This run uses the IHP SG13G2 PDK with a modified .lib file. The gates' delay, capacitance and power values were changed, so the results differ from those of the original IHP SG13G2. The other PDK files (.lef, .gds, wire RC) are unchanged.

**src/rtl/mem_access_master_if.sv**
```systemverilog
// Bus bundle for mem_access_master.
// Groups the datapath request/response handshake and the Main_Memory port.
//   master modport : the engine (drives req_ready, rsp_*, mem_addr/wdata/strobes)
//   slave modport  : the environment (datapath requester + Main_Memory)
interface mem_access_master_if #(
    parameter int unsigned ADDR_W = 13,
    parameter int unsigned DATA_W = 13
);
    // Request / response handshake with the datapath
    logic              req_valid;
    logic              req_ready;
    logic              req_write;
    logic              req_instr;
    logic [ADDR_W-1:0] req_addr;
    logic [DATA_W-1:0] req_wdata;
    logic              rsp_valid;
    logic [DATA_W-1:0] rsp_rdata;
    logic              rsp_error;

    // Main_Memory port
    logic [ADDR_W-1:0] mem_addr;
    logic [DATA_W-1:0] mem_wdata;
    logic [DATA_W-1:0] mem_rdata;
    logic              mem_write;
    logic              mem_read;
    logic              mem_instruction;
    logic              mem_done;

    modport master (
        input  req_valid, req_write, req_instr, req_addr, req_wdata, mem_rdata, mem_done,
        output req_ready, rsp_valid, rsp_rdata, rsp_error,
        output mem_addr, mem_wdata, mem_write, mem_read, mem_instruction
    );

    modport slave (
        output req_valid, req_write, req_instr, req_addr, req_wdata, mem_rdata, mem_done,
        input  req_ready, rsp_valid, rsp_rdata, rsp_error,
        input  mem_addr, mem_wdata, mem_write, mem_read, mem_instruction
    );
endinterface

```
**src/rtl/mem_access_master.sv**
```systemverilog
// Requester-side engine for the uncached Main_Memory port.
// Accepts one load/store/fetch at a time, drives the memory strobes until mem_done or
// a timeout, then issues a one-cycle response carrying read data or an error flag.
// Ports:
//   clk   : system clock, rising edge
//   reset : asynchronous active-low reset
//   bus   : mem_access_master_if.master (request/response handshake + memory port)
// Parameters: ADDR_W, DATA_W widths (must match the interface); TIMEOUT in 1..255.
module mem_access_master #(
    parameter int unsigned ADDR_W  = 13,
    parameter int unsigned DATA_W  = 13,
    parameter int unsigned TIMEOUT = 15
) (
    input  logic                  clk,
    input  logic                  reset,
    mem_access_master_if.master   bus
);

    typedef enum logic [1:0] {StIdle, StWait, StResp} state_e;

    // Counter value seen on the edge at which the wait reaches TIMEOUT cycles.
    localparam logic [7:0] TimeoutLast = 8'(TIMEOUT - 1);

    state_e            state_q;
    logic [7:0]        cnt_q;
    logic              req_ready_q;
    logic              rsp_valid_q;
    logic [DATA_W-1:0] rsp_rdata_q;
    logic              rsp_error_q;
    logic [ADDR_W-1:0] mem_addr_q;
    logic [DATA_W-1:0] mem_wdata_q;
    logic              mem_write_q;
    logic              mem_read_q;
    logic              mem_instr_q;

    always_ff @(posedge clk or negedge reset) begin
        if (!reset) begin
            state_q     <= StIdle;
            cnt_q       <= '0;
            req_ready_q <= 1'b1;
            rsp_valid_q <= 1'b0;
            rsp_rdata_q <= '0;
            rsp_error_q <= 1'b0;
            mem_addr_q  <= '0;
            mem_wdata_q <= '0;
            mem_write_q <= 1'b0;
            mem_read_q  <= 1'b0;
            mem_instr_q <= 1'b0;
        end else begin
            rsp_valid_q <= 1'b0;
            unique case (state_q)
                StIdle: begin
                    // mem_done is deliberately not looked at here.
                    if (bus.req_valid && req_ready_q) begin
                        mem_addr_q  <= bus.req_addr;
                        mem_wdata_q <= bus.req_wdata;
                        mem_instr_q <= bus.req_instr;
                        mem_write_q <= bus.req_write;
                        mem_read_q  <= !bus.req_write;
                        cnt_q       <= '0;
                        req_ready_q <= 1'b0;
                        state_q     <= StWait;
                    end
                end
                StWait: begin
                    // Completion takes priority over a simultaneous timeout.
                    if (bus.mem_done) begin
                        mem_write_q <= 1'b0;
                        mem_read_q  <= 1'b0;
                        rsp_rdata_q <= mem_write_q ? '0 : bus.mem_rdata;
                        rsp_error_q <= 1'b0;
                        rsp_valid_q <= 1'b1;
                        state_q     <= StResp;
                    end else begin
                        cnt_q <= cnt_q + 8'd1;
                        if (cnt_q == TimeoutLast) begin
                            mem_write_q <= 1'b0;
                            mem_read_q  <= 1'b0;
                            rsp_rdata_q <= '0;
                            rsp_error_q <= 1'b1;
                            rsp_valid_q <= 1'b1;
                            state_q     <= StResp;
                        end
                    end
                end
                StResp: begin
                    req_ready_q <= 1'b1;
                    state_q     <= StIdle;
                end
                default: begin
                    mem_write_q <= 1'b0;
                    mem_read_q  <= 1'b0;
                    req_ready_q <= 1'b1;
                    state_q     <= StIdle;
                end
            endcase
        end
    end

    assign bus.req_ready       = req_ready_q;
    assign bus.rsp_valid       = rsp_valid_q;
    assign bus.rsp_rdata       = rsp_rdata_q;
    assign bus.rsp_error       = rsp_error_q;
    assign bus.mem_addr        = mem_addr_q;
    assign bus.mem_wdata       = mem_wdata_q;
    assign bus.mem_write       = mem_write_q;
    assign bus.mem_read        = mem_read_q;
    assign bus.mem_instruction = mem_instr_q;

endmodule

```
**src/flat_wrapper.sv**
```systemverilog
// flat-port wrapper written by rule: the top's interface ports become plain ports
module mem_access_master_flat 
#(
    parameter int unsigned ADDR_W  = 13,
    parameter int unsigned DATA_W  = 13,
    parameter int unsigned TIMEOUT = 15
)
  (clk, reset, bus_req_valid, bus_req_write, bus_req_instr, bus_req_addr, bus_req_wdata, bus_mem_rdata, bus_mem_done, bus_req_ready, bus_rsp_valid, bus_rsp_rdata, bus_rsp_error, bus_mem_addr, bus_mem_wdata, bus_mem_write, bus_mem_read, bus_mem_instruction);
  mem_access_master_if #(.ADDR_W(ADDR_W), .DATA_W(DATA_W)) bus_i ();
  input  logic clk;
  input  logic reset;
  input wire logic [$bits(bus_i.req_valid)-1:0] bus_req_valid;
  input wire logic [$bits(bus_i.req_write)-1:0] bus_req_write;
  input wire logic [$bits(bus_i.req_instr)-1:0] bus_req_instr;
  input wire logic [$bits(bus_i.req_addr)-1:0] bus_req_addr;
  input wire logic [$bits(bus_i.req_wdata)-1:0] bus_req_wdata;
  input wire logic [$bits(bus_i.mem_rdata)-1:0] bus_mem_rdata;
  input wire logic [$bits(bus_i.mem_done)-1:0] bus_mem_done;
  output wire logic [$bits(bus_i.req_ready)-1:0] bus_req_ready;
  output wire logic [$bits(bus_i.rsp_valid)-1:0] bus_rsp_valid;
  output wire logic [$bits(bus_i.rsp_rdata)-1:0] bus_rsp_rdata;
  output wire logic [$bits(bus_i.rsp_error)-1:0] bus_rsp_error;
  output wire logic [$bits(bus_i.mem_addr)-1:0] bus_mem_addr;
  output wire logic [$bits(bus_i.mem_wdata)-1:0] bus_mem_wdata;
  output wire logic [$bits(bus_i.mem_write)-1:0] bus_mem_write;
  output wire logic [$bits(bus_i.mem_read)-1:0] bus_mem_read;
  output wire logic [$bits(bus_i.mem_instruction)-1:0] bus_mem_instruction;
  assign bus_i.req_valid = bus_req_valid;
  assign bus_i.req_write = bus_req_write;
  assign bus_i.req_instr = bus_req_instr;
  assign bus_i.req_addr = bus_req_addr;
  assign bus_i.req_wdata = bus_req_wdata;
  assign bus_i.mem_rdata = bus_mem_rdata;
  assign bus_i.mem_done = bus_mem_done;
  assign bus_req_ready = bus_i.req_ready;
  assign bus_rsp_valid = bus_i.rsp_valid;
  assign bus_rsp_rdata = bus_i.rsp_rdata;
  assign bus_rsp_error = bus_i.rsp_error;
  assign bus_mem_addr = bus_i.mem_addr;
  assign bus_mem_wdata = bus_i.mem_wdata;
  assign bus_mem_write = bus_i.mem_write;
  assign bus_mem_read = bus_i.mem_read;
  assign bus_mem_instruction = bus_i.mem_instruction;
  mem_access_master #(.ADDR_W(ADDR_W), .DATA_W(DATA_W), .TIMEOUT(TIMEOUT)) u_core (.clk(clk), .reset(reset), .bus(bus_i));
endmodule
```
**config.mk**
```make
export PLATFORM = ihp-sg13g2
export DESIGN_NAME = mem_access_master_flat
export DESIGN_NICKNAME = d
export VERILOG_FILES = /design/src/rtl/mem_access_master_if.sv /design/src/rtl/mem_access_master.sv /design/src/flat_wrapper.sv
export SDC_FILE = /design/constraint.sdc
export NUM_CORES = 1
export LEC_CHECK = 0
export ABC_AREA = 1
export BUFFER_PORTS_ARGS = -buffer_cell sg13g2_buf_4
export CAP_MARGIN = 0
export CORE_MARGIN = 22
export CORE_UTILIZATION = 50
export CTS_CLUSTER_SIZE = 4
export DETAILED_ROUTE_END_ITERATION = 12
export LIB_FILES = /design/modified/sg13g2_stdcell_typ_1p20V_25C.lib
export PLACE_DENSITY = 0.8
export SYNTH_ARGS = -nofsm -noshare
export SYNTH_HDL_FRONTEND = slang
export SYNTH_SLANG_ARGS = --single-unit
```
**constraint.sdc**
```tcl
create_clock -name clk -period 0.8 [get_ports clk]
set_input_delay 0.16 -clock clk [delete_from_list [all_inputs] [get_ports clk]]
set_output_delay 0.16 -clock clk [all_outputs]
set_load 0.005 [all_outputs]
```
**ihp-sg13g2_excerpts/config.mk**
```make
# Some lines of ihp-sg13g2/config.mk
# A value set with ?= is a default, which the design's own settings replace.
export DONT_USE_CELLS += \
sg13g2_lgcp_1 \
sg13g2_sighold \
sg13g2_slgcp_1 \
sg13g2_dfrbp_2
export IO_PLACER_V ?= Metal2
export IO_PLACER_H ?= Metal3
export CORE_MARGIN ?= 17.5
export PLACE_DENSITY ?= 0.65
export MIN_ROUTING_LAYER    ?= Metal2
export MAX_ROUTING_LAYER    ?= Metal5
```
**ihp-sg13g2_excerpts/tech.lef**
```lef
# Some lines of ihp-sg13g2/lef/sg13g2_tech.lef
LAYER Metal2
  TYPE ROUTING ;
  DIRECTION VERTICAL ;
  PITCH 0.48 ;
  WIDTH 0.20 ;
END Metal2
LAYER Metal3
  TYPE ROUTING ;
  DIRECTION HORIZONTAL ;
  PITCH 0.42 ;
  WIDTH 0.20 ;
END Metal3
LAYER Metal4
  TYPE ROUTING ;
  DIRECTION VERTICAL ;
  PITCH 0.48 ;
  WIDTH 0.20 ;
END Metal4
LAYER Metal5
  TYPE ROUTING ;
  DIRECTION HORIZONTAL ;
  PITCH 0.42 ;
  WIDTH 0.20 ;
END Metal5
# Some lines of ihp-sg13g2/lef/sg13g2_stdcell.lef
SITE CoreSite
  CLASS CORE ;
  SIZE 0.48 BY 3.78 ;
END CoreSite
```
**ihp-sg13g2_excerpts/setRC.tcl**
```tcl
# Some lines of ihp-sg13g2/setRC.tcl
# kohm/um and pF/um, for estimates until the routed wires are extracted.
set_layer_rc -layer Metal2 -resistance 2.53519E-03 -capacitance 1.69121E-04
set_layer_rc -layer Metal3 -resistance 1.54329E-03 -capacitance 1.82832E-04
set_layer_rc -layer Metal4 -resistance 6.31424E-04 -capacitance 1.66454E-04
set_layer_rc -layer Metal5 -resistance 6.84051E-04 -capacitance 8.57431E-05
set_wire_rc -signal -resistance 2.07259E-03 -capacitance 1.73072E-04
set_wire_rc -clock -resistance 2.48603E-03 -capacitance 1.44812E-04
```
**ihp-sg13g2_excerpts/modified/cells.lib**
```liberty
/* modified .lib (not the original values) */
/* An excerpt, not the whole library; the values are the modified ones that the flow read. It holds,
   for a selection of cell families, the type with the most instances after synthesis. Some cells of
   the worst setup path after layout are included. Some of that path's arcs have their delay table,
   with only the index points near the path's slews and loads. The other tables are samples, cut to
   their first index points. Everything else is left out. */
/* /design/modified/sg13g2_stdcell_typ_1p20V_25C.lib (modified) */
library (sg13g2_stdcell_typ_1p20V_25C) {
  delay_model : table_lookup;
  capacitive_load_unit (1,pf);
  leakage_power_unit : "1pW";
  time_unit : "1ns";
  voltage_unit : "1V";
  nom_voltage : 1.2;
  power_lut_template (POWER_7x7ds1) {
    variable_1 : input_transition_time;
    variable_2 : total_output_net_capacitance;
  }
  lu_table_template (TIMING_DELAY_7x7ds1) {
    variable_1 : input_net_transition;
    variable_2 : total_output_net_capacitance;
  }
  power_lut_template (passive_POWER_7x1ds1) {
    variable_1 : input_transition_time;
  }
  cell (sg13g2_a21oi_1) {
    area : 9.072;
    cell_leakage_power : 157.978;
    pin (Y) {
      direction : "output";
      function : "!((A1*A2)+B1)";
      timing () {
        related_pin : "A1";
        timing_sense : negative_unate;
        timing_type : combinational;
        cell_rise (TIMING_DELAY_7x7ds1) {
          index_1 ("0.0186, 0.0966, 0.174");
          index_2 ("0.001, 0.0234");
          values ( \
            "0.027677, 0.105435", \
            "0.0428622, 0.124586", \
            "0.0511746, 0.140687" \
          );
        }
      }
    }
    pin (A1) {
      direction : "input";
      capacitance : 0.00355643;
    }
    pin (A2) {
      direction : "input";
      capacitance : 0.0035984;
    }
    pin (B1) {
      direction : "input";
      capacitance : 0.00339638;
    }
  }
  cell (sg13g2_and2_1) {
    area : 9.072;
    cell_leakage_power : 222.928;
    pin (X) {
      direction : "output";
      function : "(A*B)";
      timing () {
        related_pin : "A";
        timing_sense : positive_unate;
        timing_type : combinational;
        cell_rise (TIMING_DELAY_7x7ds1) {
          index_1 ("0.0186, 0.0966, 0.174");
          index_2 ("0.001, 0.0234, 0.039");
          values ( \
            "0.0430934, 0.0878033, 0.11621", \
            "0.0640167, 0.109359, 0.137717", \
            "0.0777472, 0.123627, 0.152131" \
          );
        }
      }
    }
    pin (A) {
      direction : "input";
      capacitance : 0.00302565;
    }
    pin (B) {
      direction : "input";
      capacitance : 0.00301798;
    }
  }
  cell (sg13g2_buf_1) {
    area : 7.2576;
    pin (X) {
      direction : "output";
      function : "A";
      timing () {
        related_pin : "A";
        timing_sense : positive_unate;
        timing_type : combinational;
        cell_fall (TIMING_DELAY_7x7ds1) {
          index_1 ("0.0186, 0.0966, 0.174");
          index_2 ("0.001, 0.0234, 0.039");
          values ( \
            "0.0521713, 0.106812, 0.141346", \
            "0.0846265, 0.140715, 0.175314", \
            "0.104367, 0.161829, 0.196537" \
          );
        }
      }
    }
    pin (A) {
      direction : "input";
      capacitance : 0.00194652;
    }
  }
  cell (sg13g2_buf_8) {
    area : 23.5872;
    cell_leakage_power : 609.567;
    pin (X) {
      direction : "output";
      function : "A";
    }
    pin (A) {
      direction : "input";
      capacitance : 0.00736657;
    }
  }
  cell (sg13g2_dfrbpq_1) {
    area : 48.9888;
    cell_leakage_power : 842.351;
    pin (Q) {
      direction : "output";
      function : "IQ";
      timing () {
        related_pin : "CLK";
        timing_sense : non_unate;
        timing_type : rising_edge;
        cell_rise (TIMING_DELAY_7x7ds1) {
          index_1 ("0.0186, 0.0966");
          index_2 ("0.001, 0.0234");
          values ( \
            "0.101603, 0.144011", \
            "0.126024, 0.168806" \
          );
        }
      }
    }
    pin (CLK) {
      direction : "input";
      capacitance : 0.00252041;
      internal_power () {
        rise_power (passive_POWER_7x1ds1) {
          index_1 ("0.0186, 0.0966");
          values ( \
            "0.0110468, 0.0106605" \
          );
        }
      }
    }
    pin (D) {
      direction : "input";
      capacitance : 0.00129185;
    }
    pin (RESET_B) {
      direction : "input";
      capacitance : 0.00462886;
    }
    ff (IQ,IQN) {
      clear : "RESET_B'";
      clocked_on : "CLK";
      next_state : "D";
    }
  }
  cell (sg13g2_inv_1) {
    area : 5.4432;
    cell_leakage_power : 73.0837;
    pin (Y) {
      direction : "output";
      function : "!(A)";
      timing () {
        related_pin : "A";
        timing_sense : negative_unate;
        timing_type : combinational;
        cell_rise (TIMING_DELAY_7x7ds1) {
          index_1 ("0.0186, 0.0966, 0.174");
          index_2 ("0.001, 0.0234, 0.039");
          values ( \
            "0.0164518, 0.0679175, 0.10251", \
            "0.0318667, 0.101903, 0.137874", \
            "0.0395674, 0.128824, 0.16899" \
          );
        }
      }
    }
    pin (A) {
      direction : "input";
      capacitance : 0.00332624;
    }
  }
  cell (sg13g2_mux2_1) {
    area : 18.144;
    cell_leakage_power : 359.655;
    pin (X) {
      direction : "output";
      function : "(!S*A0)+(S*A1)";
      timing () {
        related_pin : "A0";
        timing_sense : positive_unate;
        timing_type : combinational;
        cell_rise (TIMING_DELAY_7x7ds1) {
          index_1 ("0.0186, 0.0966");
          index_2 ("0.001, 0.0234, 0.039");
          values ( \
            "0.0521009, 0.0986729, 0.127947", \
            "0.0755211, 0.122313, 0.15165" \
          );
        }
      }
      internal_power () {
        related_pin : "S";
        rise_power (POWER_7x7ds1) {
          index_1 ("0.0186, 0.0966");
          index_2 ("0.001, 0.0234");
          values ( \
            "0.00771525, 0.00803876", \
            "0.00763762, 0.00794472" \
          );
        }
      }
    }
    pin (A0) {
      direction : "input";
      capacitance : 0.00269713;
    }
    pin (A1) {
      direction : "input";
      capacitance : 0.00279807;
    }
    pin (S) {
      direction : "input";
      capacitance : 0.0048988;
    }
  }
  cell (sg13g2_nand2_1) {
    area : 7.2576;
    cell_leakage_power : 90.1826;
    pin (Y) {
      direction : "output";
      function : "!(A*B)";
      timing () {
        related_pin : "A";
        timing_sense : negative_unate;
        timing_type : combinational;
        cell_rise (TIMING_DELAY_7x7ds1) {
          index_1 ("0.0186, 0.0966");
          index_2 ("0.001, 0.0234");
          values ( \
            "0.0131764, 0.050379", \
            "0.0253492, 0.0751175" \
          );
        }
      }
      timing () {
        related_pin : "B";
        timing_sense : negative_unate;
        timing_type : combinational;
        cell_fall (TIMING_DELAY_7x7ds1) {
          index_1 ("0.0186, 0.0966");
          index_2 ("0.001, 0.0234, 0.039");
          values ( \
            "0.0203353, 0.0743415, 0.111278", \
            "0.0346228, 0.0957348, 0.133126" \
          );
        }
      }
      internal_power () {
        related_pin : "B";
        rise_power (POWER_7x7ds1) {
          index_1 ("0.0186, 0.0966");
          index_2 ("0.001, 0.0234");
          values ( \
            "0.00226342, 0.00243461", \
            "0.00208641, 0.00227666" \
          );
        }
      }
    }
    pin (A) {
      direction : "input";
      capacitance : 0.0032611;
    }
    pin (B) {
      direction : "input";
      capacitance : 0.00336528;
    }
  }
  cell (sg13g2_nand2_2) {
    area : 10.8864;
    pin (Y) {
      direction : "output";
      function : "!(A*B)";
      timing () {
        related_pin : "A";
        timing_sense : negative_unate;
        timing_type : combinational;
        cell_fall (TIMING_DELAY_7x7ds1) {
          index_1 ("0.0186, 0.0966");
          index_2 ("0.001, 0.0468");
          values ( \
            "0.0161002, 0.0745225", \
            "0.0282252, 0.0985333" \
          );
        }
      }
    }
    pin (A) {
      direction : "input";
      capacitance : 0.00631853;
    }
    pin (B) {
      direction : "input";
      capacitance : 0.00645584;
    }
  }
  cell (sg13g2_nor2b_1) {
    area : 9.072;
    cell_leakage_power : 196.69;
    pin (Y) {
      direction : "output";
      function : "!(A+!B_N)";
    }
    pin (A) {
      direction : "input";
      capacitance : 0.00289425;
    }
    pin (B_N) {
      direction : "input";
      capacitance : 0.00224327;
    }
  }
  cell (sg13g2_nor3_1) {
    area : 9.072;
    pin (Y) {
      direction : "output";
      function : "!(A+B+C)";
      timing () {
        related_pin : "C";
        timing_sense : negative_unate;
        timing_type : combinational;
        cell_rise (TIMING_DELAY_7x7ds1) {
          index_1 ("0.0186, 0.0966");
          index_2 ("0.001, 0.0234");
          values ( \
            "0.0357305, 0.166337", \
            "0.0519532, 0.185458" \
          );
        }
      }
    }
    pin (A) {
      direction : "input";
      capacitance : 0.00298087;
    }
    pin (B) {
      direction : "input";
      capacitance : 0.00299204;
    }
    pin (C) {
      direction : "input";
      capacitance : 0.00286977;
    }
  }
  cell (sg13g2_o21ai_1) {
    area : 9.072;
    cell_leakage_power : 179.829;
    pin (Y) {
      direction : "output";
      function : "!((A1+A2)*B1)";
      timing () {
        related_pin : "A1";
        timing_sense : negative_unate;
        timing_type : combinational;
        cell_rise (TIMING_DELAY_7x7ds1) {
          index_1 ("0.0186, 0.0966");
          index_2 ("0.001, 0.0234, 0.039");
          values ( \
            "0.0601573, 0.201264, 0.297886", \
            "0.0858135, 0.230429, 0.327305" \
          );
        }
      }
    }
    pin (A1) {
      direction : "input";
      capacitance : 0.00370871;
    }
    pin (A2) {
      direction : "input";
      capacitance : 0.00367466;
    }
    pin (B1) {
      direction : "input";
      capacitance : 0.00353059;
    }
  }
}
```
The following results are with the modified .lib, not the original.
* Word-level counts from Yosys, hierarchy flattened
Cells that the tools add are included.
** Storage, ports and cells
- Register bits after elaboration :: 55
- Word-level logic and storage cells :: 54
- Output and inout bits :: 45
** Cells by class
- $add $sub $neg :: 1
- Bitwise gates (word level) :: 2
- Equal/unequal tests :: 6
- Reductions and logical operators :: 11
- Mux-type cells :: 23
** Operator list (count)
- 13-bit 2-to-1 mux :: 3
- 8-bit 2-to-1 mux :: 2
- 8-bit one-hot mux with 2 select lines :: 1
- 1-bit 2-to-1 mux :: 10
- 8-bit by 1-bit adder with 8-bit output (second input constant) :: 1
- 8-bit by 4-bit == test with 1-bit output (second input constant) :: 1
- 2-bit AND reduction :: 4
- 2-bit 2-to-1 mux :: 3
- 1-bit one-hot mux with 3 select lines :: 2
- 3-bit AND reduction :: 2
- 2-bit one-hot mux with 2 select lines :: 1
- 2-bit nonzero test :: 2
- 3-bit by 2-bit inequality test with 1-bit output (second input constant) :: 1
- 2-bit by 1-bit == test with 1-bit output (second input constant) :: 1
- 2-bit == test (second input constant) :: 1
- 2-bit logical NOT :: 1
- 2-bit by 1-bit inequality test with 1-bit output (second input constant) :: 1
- 2-bit inequality test (second input constant) :: 1
- 1-bit NOT :: 2
- 1-bit one-hot mux with 2 select lines :: 1
- 1-bit logical AND :: 1
- 1-bit logical NOT :: 1

* Logic depth before layout (Yosys ltp)
- Depth after elaboration :: 4
- Depth in mapped cells :: 9

* Worst setup path before layout
OpenSTA, ideal clock, no wires.
- Kind :: input port to flip-flop
- Start :: input bus_req_valid
- End :: register u_core.mem_addr_q[0] (netlist: u_core.bus.mem_addr[0])
- Slack :: 234 ps
- Arrival :: 492 ps
- Library setup time :: 75 ps
- Data required time :: 725 ps
- Stages on the path :: 4
- Path through :: nor2b_1 nand2_2 buf_8 mux2_1
** Between the ends
- Cells in the longest elaborated chain, start to end :: 2
** RTL lines
- from (decl) :: RTL line flat_wrapper.sv:12 : input wire logic [$bits(bus_i.req_valid)-1:0] bus_req_valid;
- 1-bit logical AND :: RTL line mem_access_master.sv:54 : if (bus.req_valid && req_ready_q) begin
- 2-bit AND reduction (no source line)
- to (signal assigned) :: RTL line mem_access_master.sv:55 : mem_addr_q <= bus.req_addr;
- to (decl) :: RTL line mem_access_master.sv:30 : logic [ADDR_W-1:0] mem_addr_q;
Every way passes these cells.
A chain may end at the register's enable or synchronous reset.

* Final worst setup path
- Start :: register u_core.cnt_q[2]
- End :: register u_core.rsp_rdata_q[12] (netlist: u_core.bus.rsp_rdata[12])
** Between the ends
- Cells in the longest elaborated chain, start to end :: 3
** RTL lines
- from (decl) :: RTL line mem_access_master.sv:25 : logic [7:0] cnt_q;
- from (signal assigned) :: RTL line mem_access_master.sv:75 : cnt_q <= cnt_q + 8'd1;
- 8-bit by 4-bit == test with 1-bit output :: RTL line mem_access_master.sv:76 : if (cnt_q == TimeoutLast) begin
- 2-bit nonzero test (no source line)
- 2-bit AND reduction (no source line)
- to (signal assigned) :: RTL line mem_access_master.sv:70 : rsp_rdata_q <= mem_write_q ? '0 : bus.mem_rdata;
- to (decl) :: RTL line mem_access_master.sv:28 : logic [DATA_W-1:0] rsp_rdata_q;
Every way passes these cells.

* Cells and area after synthesis, for the excerpt's cell types
** Cells by type
- dfrbpq_1 :: count 55, total area 2694.4 um2
- nand2_1 :: count 50, total area 362.9 um2
- mux2_1 :: count 27, total area 489.9 um2
- inv_1 :: count 11, total area 59.9 um2
- a21oi_1 :: count 6, total area 54.4 um2
- nand2_2 :: count 5, total area 54.4 um2
- nor2b_1 :: count 5, total area 45.4 um2
- buf_8 :: count 4, total area 94.3 um2
- nor3_1 :: count 4, total area 36.3 um2
- buf_1 :: count 2, total area 14.5 um2
- and2_1 :: count 1, total area 9.1 um2
- o21ai_1 :: count 1, total area 9.1 um2
- types not in the excerpt (9) :: count 35, total area 350.1 um2
- all cells :: count 206, total area 4274.7 um2

* Slew, load and delay along the final worst setup path
Extracted parasitics: loads include the wires, and delays are computed at the effective capacitance, not at the whole load.
** Start of the path
- Kind :: flip-flop to flip-flop
- Launch clock arrival :: 0.2218 ns
** Arcs
- dfrbpq_1 :: timing arc CLK->Q, edges rise->rise, wire delay to the input 0.0000 ns, input transition 0.0462 ns, fanout 4, load 0.0185 pF, arc delay 0.1434 ns, output arrival 0.3652 ns
- nand2_1 :: timing arc A->Y, edges rise->fall, wire delay to the input 0.0002 ns, input transition 0.0539 ns, fanout 2, load 0.0090 pF, arc delay 0.0448 ns, output arrival 0.4102 ns
- nor3_1 :: timing arc C->Y, edges fall->rise, wire delay to the input 0.0001 ns, input transition 0.0384 ns, fanout 1, load 0.0047 pF, arc delay 0.0615 ns, output arrival 0.4717 ns
- nand2_1 :: timing arc B->Y, edges rise->fall, wire delay to the input 0.0000 ns, input transition 0.0634 ns, fanout 2, load 0.0112 pF, arc delay 0.0548 ns, output arrival 0.5266 ns
- nand2_1 :: timing arc A->Y, edges fall->rise, wire delay to the input 0.0001 ns, input transition 0.0461 ns, fanout 1, load 0.0072 pF, arc delay 0.0289 ns, output arrival 0.5555 ns
- nand2_2 :: timing arc A->Y, edges rise->fall, wire delay to the input 0.0000 ns, input transition 0.0255 ns, fanout 8, load 0.0361 pF, arc delay 0.0623 ns, output arrival 0.6179 ns
- buf_1 :: timing arc A->X, edges fall->fall, wire delay to the input 0.0002 ns, input transition 0.0750 ns, fanout 5, load 0.0222 pF, arc delay 0.1283 ns, output arrival 0.7463 ns
- nand2_1 :: timing arc A->Y, edges fall->rise, wire delay to the input 0.0003 ns, input transition 0.0767 ns, fanout 1, load 0.0039 pF, arc delay 0.0283 ns, output arrival 0.7749 ns
- nand2_1 :: timing arc A->Y, edges rise->fall, wire delay to the input 0.0000 ns, input transition 0.0215 ns, fanout 1, load 0.0024 pF, arc delay 0.0213 ns, output arrival 0.7962 ns
** End of the path
- Arrival :: 0.7962 ns
- Data required time :: 0.9522 ns
- Slack :: 0.1560 ns

The following results are with the modified .lib, not the original.
==> qor.yml <==
timing:
  setup-violations-final: 0
  drv_slew: 0
  drv_fanout: 0
  fin_crit_sh_pct: 80.5
  fmax_ghz: 1.55
  rsz0062_at_grt: "no"
  tns_ns: 0
  worst_pin_slew_ns: 0.170
  skew_ns: 0.00186
  max-slew-margin-rel_pct: 93.2
  hold_violations: 0
  post-route-min-period_ns: 0.644
synthesis:
  netlist_area_mm2: 0.00427
  postSynthAreaPerCell_um2: 20.8
  yosysWarnings: 1
  yosysTopAreaCellShare_pct: 63.0
  seq_area_frac_synth_pct: 63.0
  ys_types: 21
  yosysTopAreaCell: "dfrbpq_1"
  synth_nets: 251
  ys_seq_elements: 55
  synth.top_cells.by_area: "dfrbpq_1 63%, mux2_1 11%, nand2_1 8.5%, nand4_1 3.8%, buf_8 2.2%"
  syn_inst: 206
power_and_ir_drop:
  p_switching_mw: 0.587
  clockPowerShare_pct: 20.8
  power.share.sequential_pct: 74.9
  vdd_drop_max_mv: 8.18
  intPower_mw: 4.34
  p_total_mw: 4.93
  power.share.switching_pct: 11.9
  p_leak_nw: 268
  powerDensity_mw_per_mm2: 846
  p_comb_share_pct: 4.3
routing:
  drtIter0Drc: 85
  routedWlPerCell_um: 25.0
  route.vias.total: 1699
  drc: 0
  routed_via_density: 5.16
  drt-pass1-iter-count: 4
  drt-total-wl_mm: 8.22
  ant_nets: 0
cts:
  cts.repair.resized: 0
  cts_setup_buffers: 0
  cts_tree: "built"
  insertion_delay_ns: 0.22
  cts_root_buf: "buf_4"
  ctsHoldBuffers: 0
  htreeDepth: 3
  clock_path_buffers: 2
  cts.sinks: 55
  cts_buffers: 9
  clk_pin_slew_ns: 0.05
floorplanning:
  die_w_um: 136
  ios: 90
  tap_cells: 0
  row_count: 24
  coreArea_mm2: 0.00836
  initial_core_util_pct: 51.1
  chipHeight_um: 136
  die-area_mm2: 0.0186
critical_path:
  critPathLaunchType: "flip-flop"
  worst_path_most_repeated_cell: "nand2_1"
  slowest_stage: "dfrbpq_1"
  path_cells: "nand2_1 > nor3_1 > nand2_1 > nand2_1 > nand2_2 > buf_1 > nand2_1 > nand2_1"
  critPathKind: "flip-flop to flip-flop"
  worst_ep_required_time_ns: 0.95
  end_kind: "flip-flop"
  crit_arrival_ns: 0.80
  worst_path_largest_cell_delay_ns: 0.14
  worst-path-buf-inv: 1
  path_delay_family: "simple AND/OR/NAND/NOR gates"
  cp_max_fo: 8
placement:
  dp.cells: 319
  placed_cell_area_mm2: 0.00569
  place.gp.congestion: 0.530
  dp_hpwl_mm: 6.98
  io_buffers: 89
global_route:
  busiest_layer: "Metal2"
  grt_pass1_wl_mm: 12.3
  grt_max_degree: 9
  track_usage_pct: 6.20
  grt_antenna_before_repair: 0
  grtUsagemetal3_pct: 10.8
  use_metal4_pct: 0
  grtUsagemetal2_pct: 14.4
  overflow: 0
  grt_pass1_vias: 1848
cells_and_area:
  fin_area_mm2: 0.00583
  diodes: 0
  stdcell_count: 329
  drive_above_1_share_pct: 36.5
  finalNetCount: 375
  area_delta_synth_final_pct: 36.4
job:
  cap_violations: 0
status:
  status: "finished, final reports clean"
min_path:
  min_path_type: "input pin to flip-flop"
[registers in the layout (all words and copies together) (netlist names)]
register                    count
u_core.bus.mem_instruction      1
u_core.bus.mem_read             1
u_core.bus.rsp_rdata           13
u_core.bus.req_ready            1
u_core.bus.mem_wdata           13
u_core.bus.mem_addr            13
u_core.bus.mem_write            1
u_core.bus.rsp_valid            1
u_core.state_q                  2
u_core.bus.rsp_error            1
u_core.cnt_q                    8
[cell families after synthesis]
family / Yosys count / share of synthesized area (%)
mux: 27 / 11.5
compound gates: 8 / 1.74
simple gates: 95 / 19.1
flops: 55 / 63.0
buf+inv: 21 / 4.67
[worst paths after layout]
kind                       slack, ns                       end  cells past startpoint               startpoint
min in group asynchronous       0.18         u_core.state_q[1]                      2                    reset
max reg2reg                     0.16  u_core.bus.rsp_rdata[12]                      8          u_core.cnt_q[2]
max in group asynchronous       0.41   u_core.bus.rsp_rdata[5]                      3                    reset
max                             0.16  u_core.bus.rsp_rdata[12]                      8          u_core.cnt_q[2]
min                             0.06   u_core.bus.rsp_rdata[8]                      3         bus_mem_rdata[8]
min reg2reg                     0.18   u_core.bus.rsp_rdata[7]                      2  u_core.bus.rsp_rdata[7]
[cell usage after synthesis (all sizes together)]
master and number:
nand4 15, mux2 27, nand2b 4, inv 14, nor2 7, nor2b 5, buf 7, nand3 2
a21oi 6, a22oi 1, nor3 6, o21ai 1, dfrbpq 55, nand2 55, and2 1
[metal layers]
| metal | vias up | wire length [um] |
|---|---|---|
| Metal3 | 6 | 4160 |
| Metal2 | 708 | 4020 |
| Metal1 | 985 | - |
| Metal5 | - | 0 |
| Metal4 | 0 | 34 |
[cell usage in the layout (no fill, tap or decap), types with 2 or more instances in the layout]
| master | netlist | routed |
|---|---|---|
| inv_2 | 3 | 3 |
| buf_1 | 2 | 22 |
| nand4_1 | 15 | 15 |
| dfrbpq_1 | 55 | 55 |
| a21oi_1 | 6 | 6 |
| nor2_1 | 5 | 5 |
| nor3_1 | 4 | 4 |
| nand3_1 | 2 | 2 |
| nor2_2 | 2 | 2 |
| nor2b_1 | 5 | 5 |
| inv_1 | 11 | 11 |
| mux2_1 | 27 | 27 |
| buf_4 | 0 | 98 |
| nand2_1 | 50 | 50 |
| nor3_2 | 2 | 2 |
| buf_2 | 1 | 10 |
| nand2b_1 | 4 | 4 |
| nand2_2 | 5 | 5 |
[power by group through the flow]
stage	combinational [mW]	clock, mW	sequential, mW
5_1_grt	0.227	1.14	3.69
4_1_cts	0.214	1.06	3.69
2_1_floorplan	0.0176	0	3.74
6_report	0.212	1.02	3.69
3_3_place_gp	0.211	0	3.74
3_5_place_dp	0.214	0	3.74
[stage by stage]
stage	hold slack, ns	setup slack, ns	util [%]
2_1_floorplan	0.163	0.234	-
3_3_place_gp	0.169	0.0586	68.1
3_5_place_dp	0.171	0.0362	68.1
4_1_cts	0.0497	0.144	69.7
5_1_grt	0.0385	0.0821	69.7
6_report	0.0593	0.156	69.7
[tightest hold or removal path: stages]
cell     delay (ns)
buf_4          0.06
nand4_1        0.02
nand2_1        0.02
[layout make-up]
class	instances	area (um2)
Sequential cell	55	2690
Clock buffer	10	140
Fill cell	378	2530
Timing Repair Buffer	120	1530
Multi-Input combinational cell	130	1380
Inverter	14	81.6
Power figures use the tool's default switching activity.
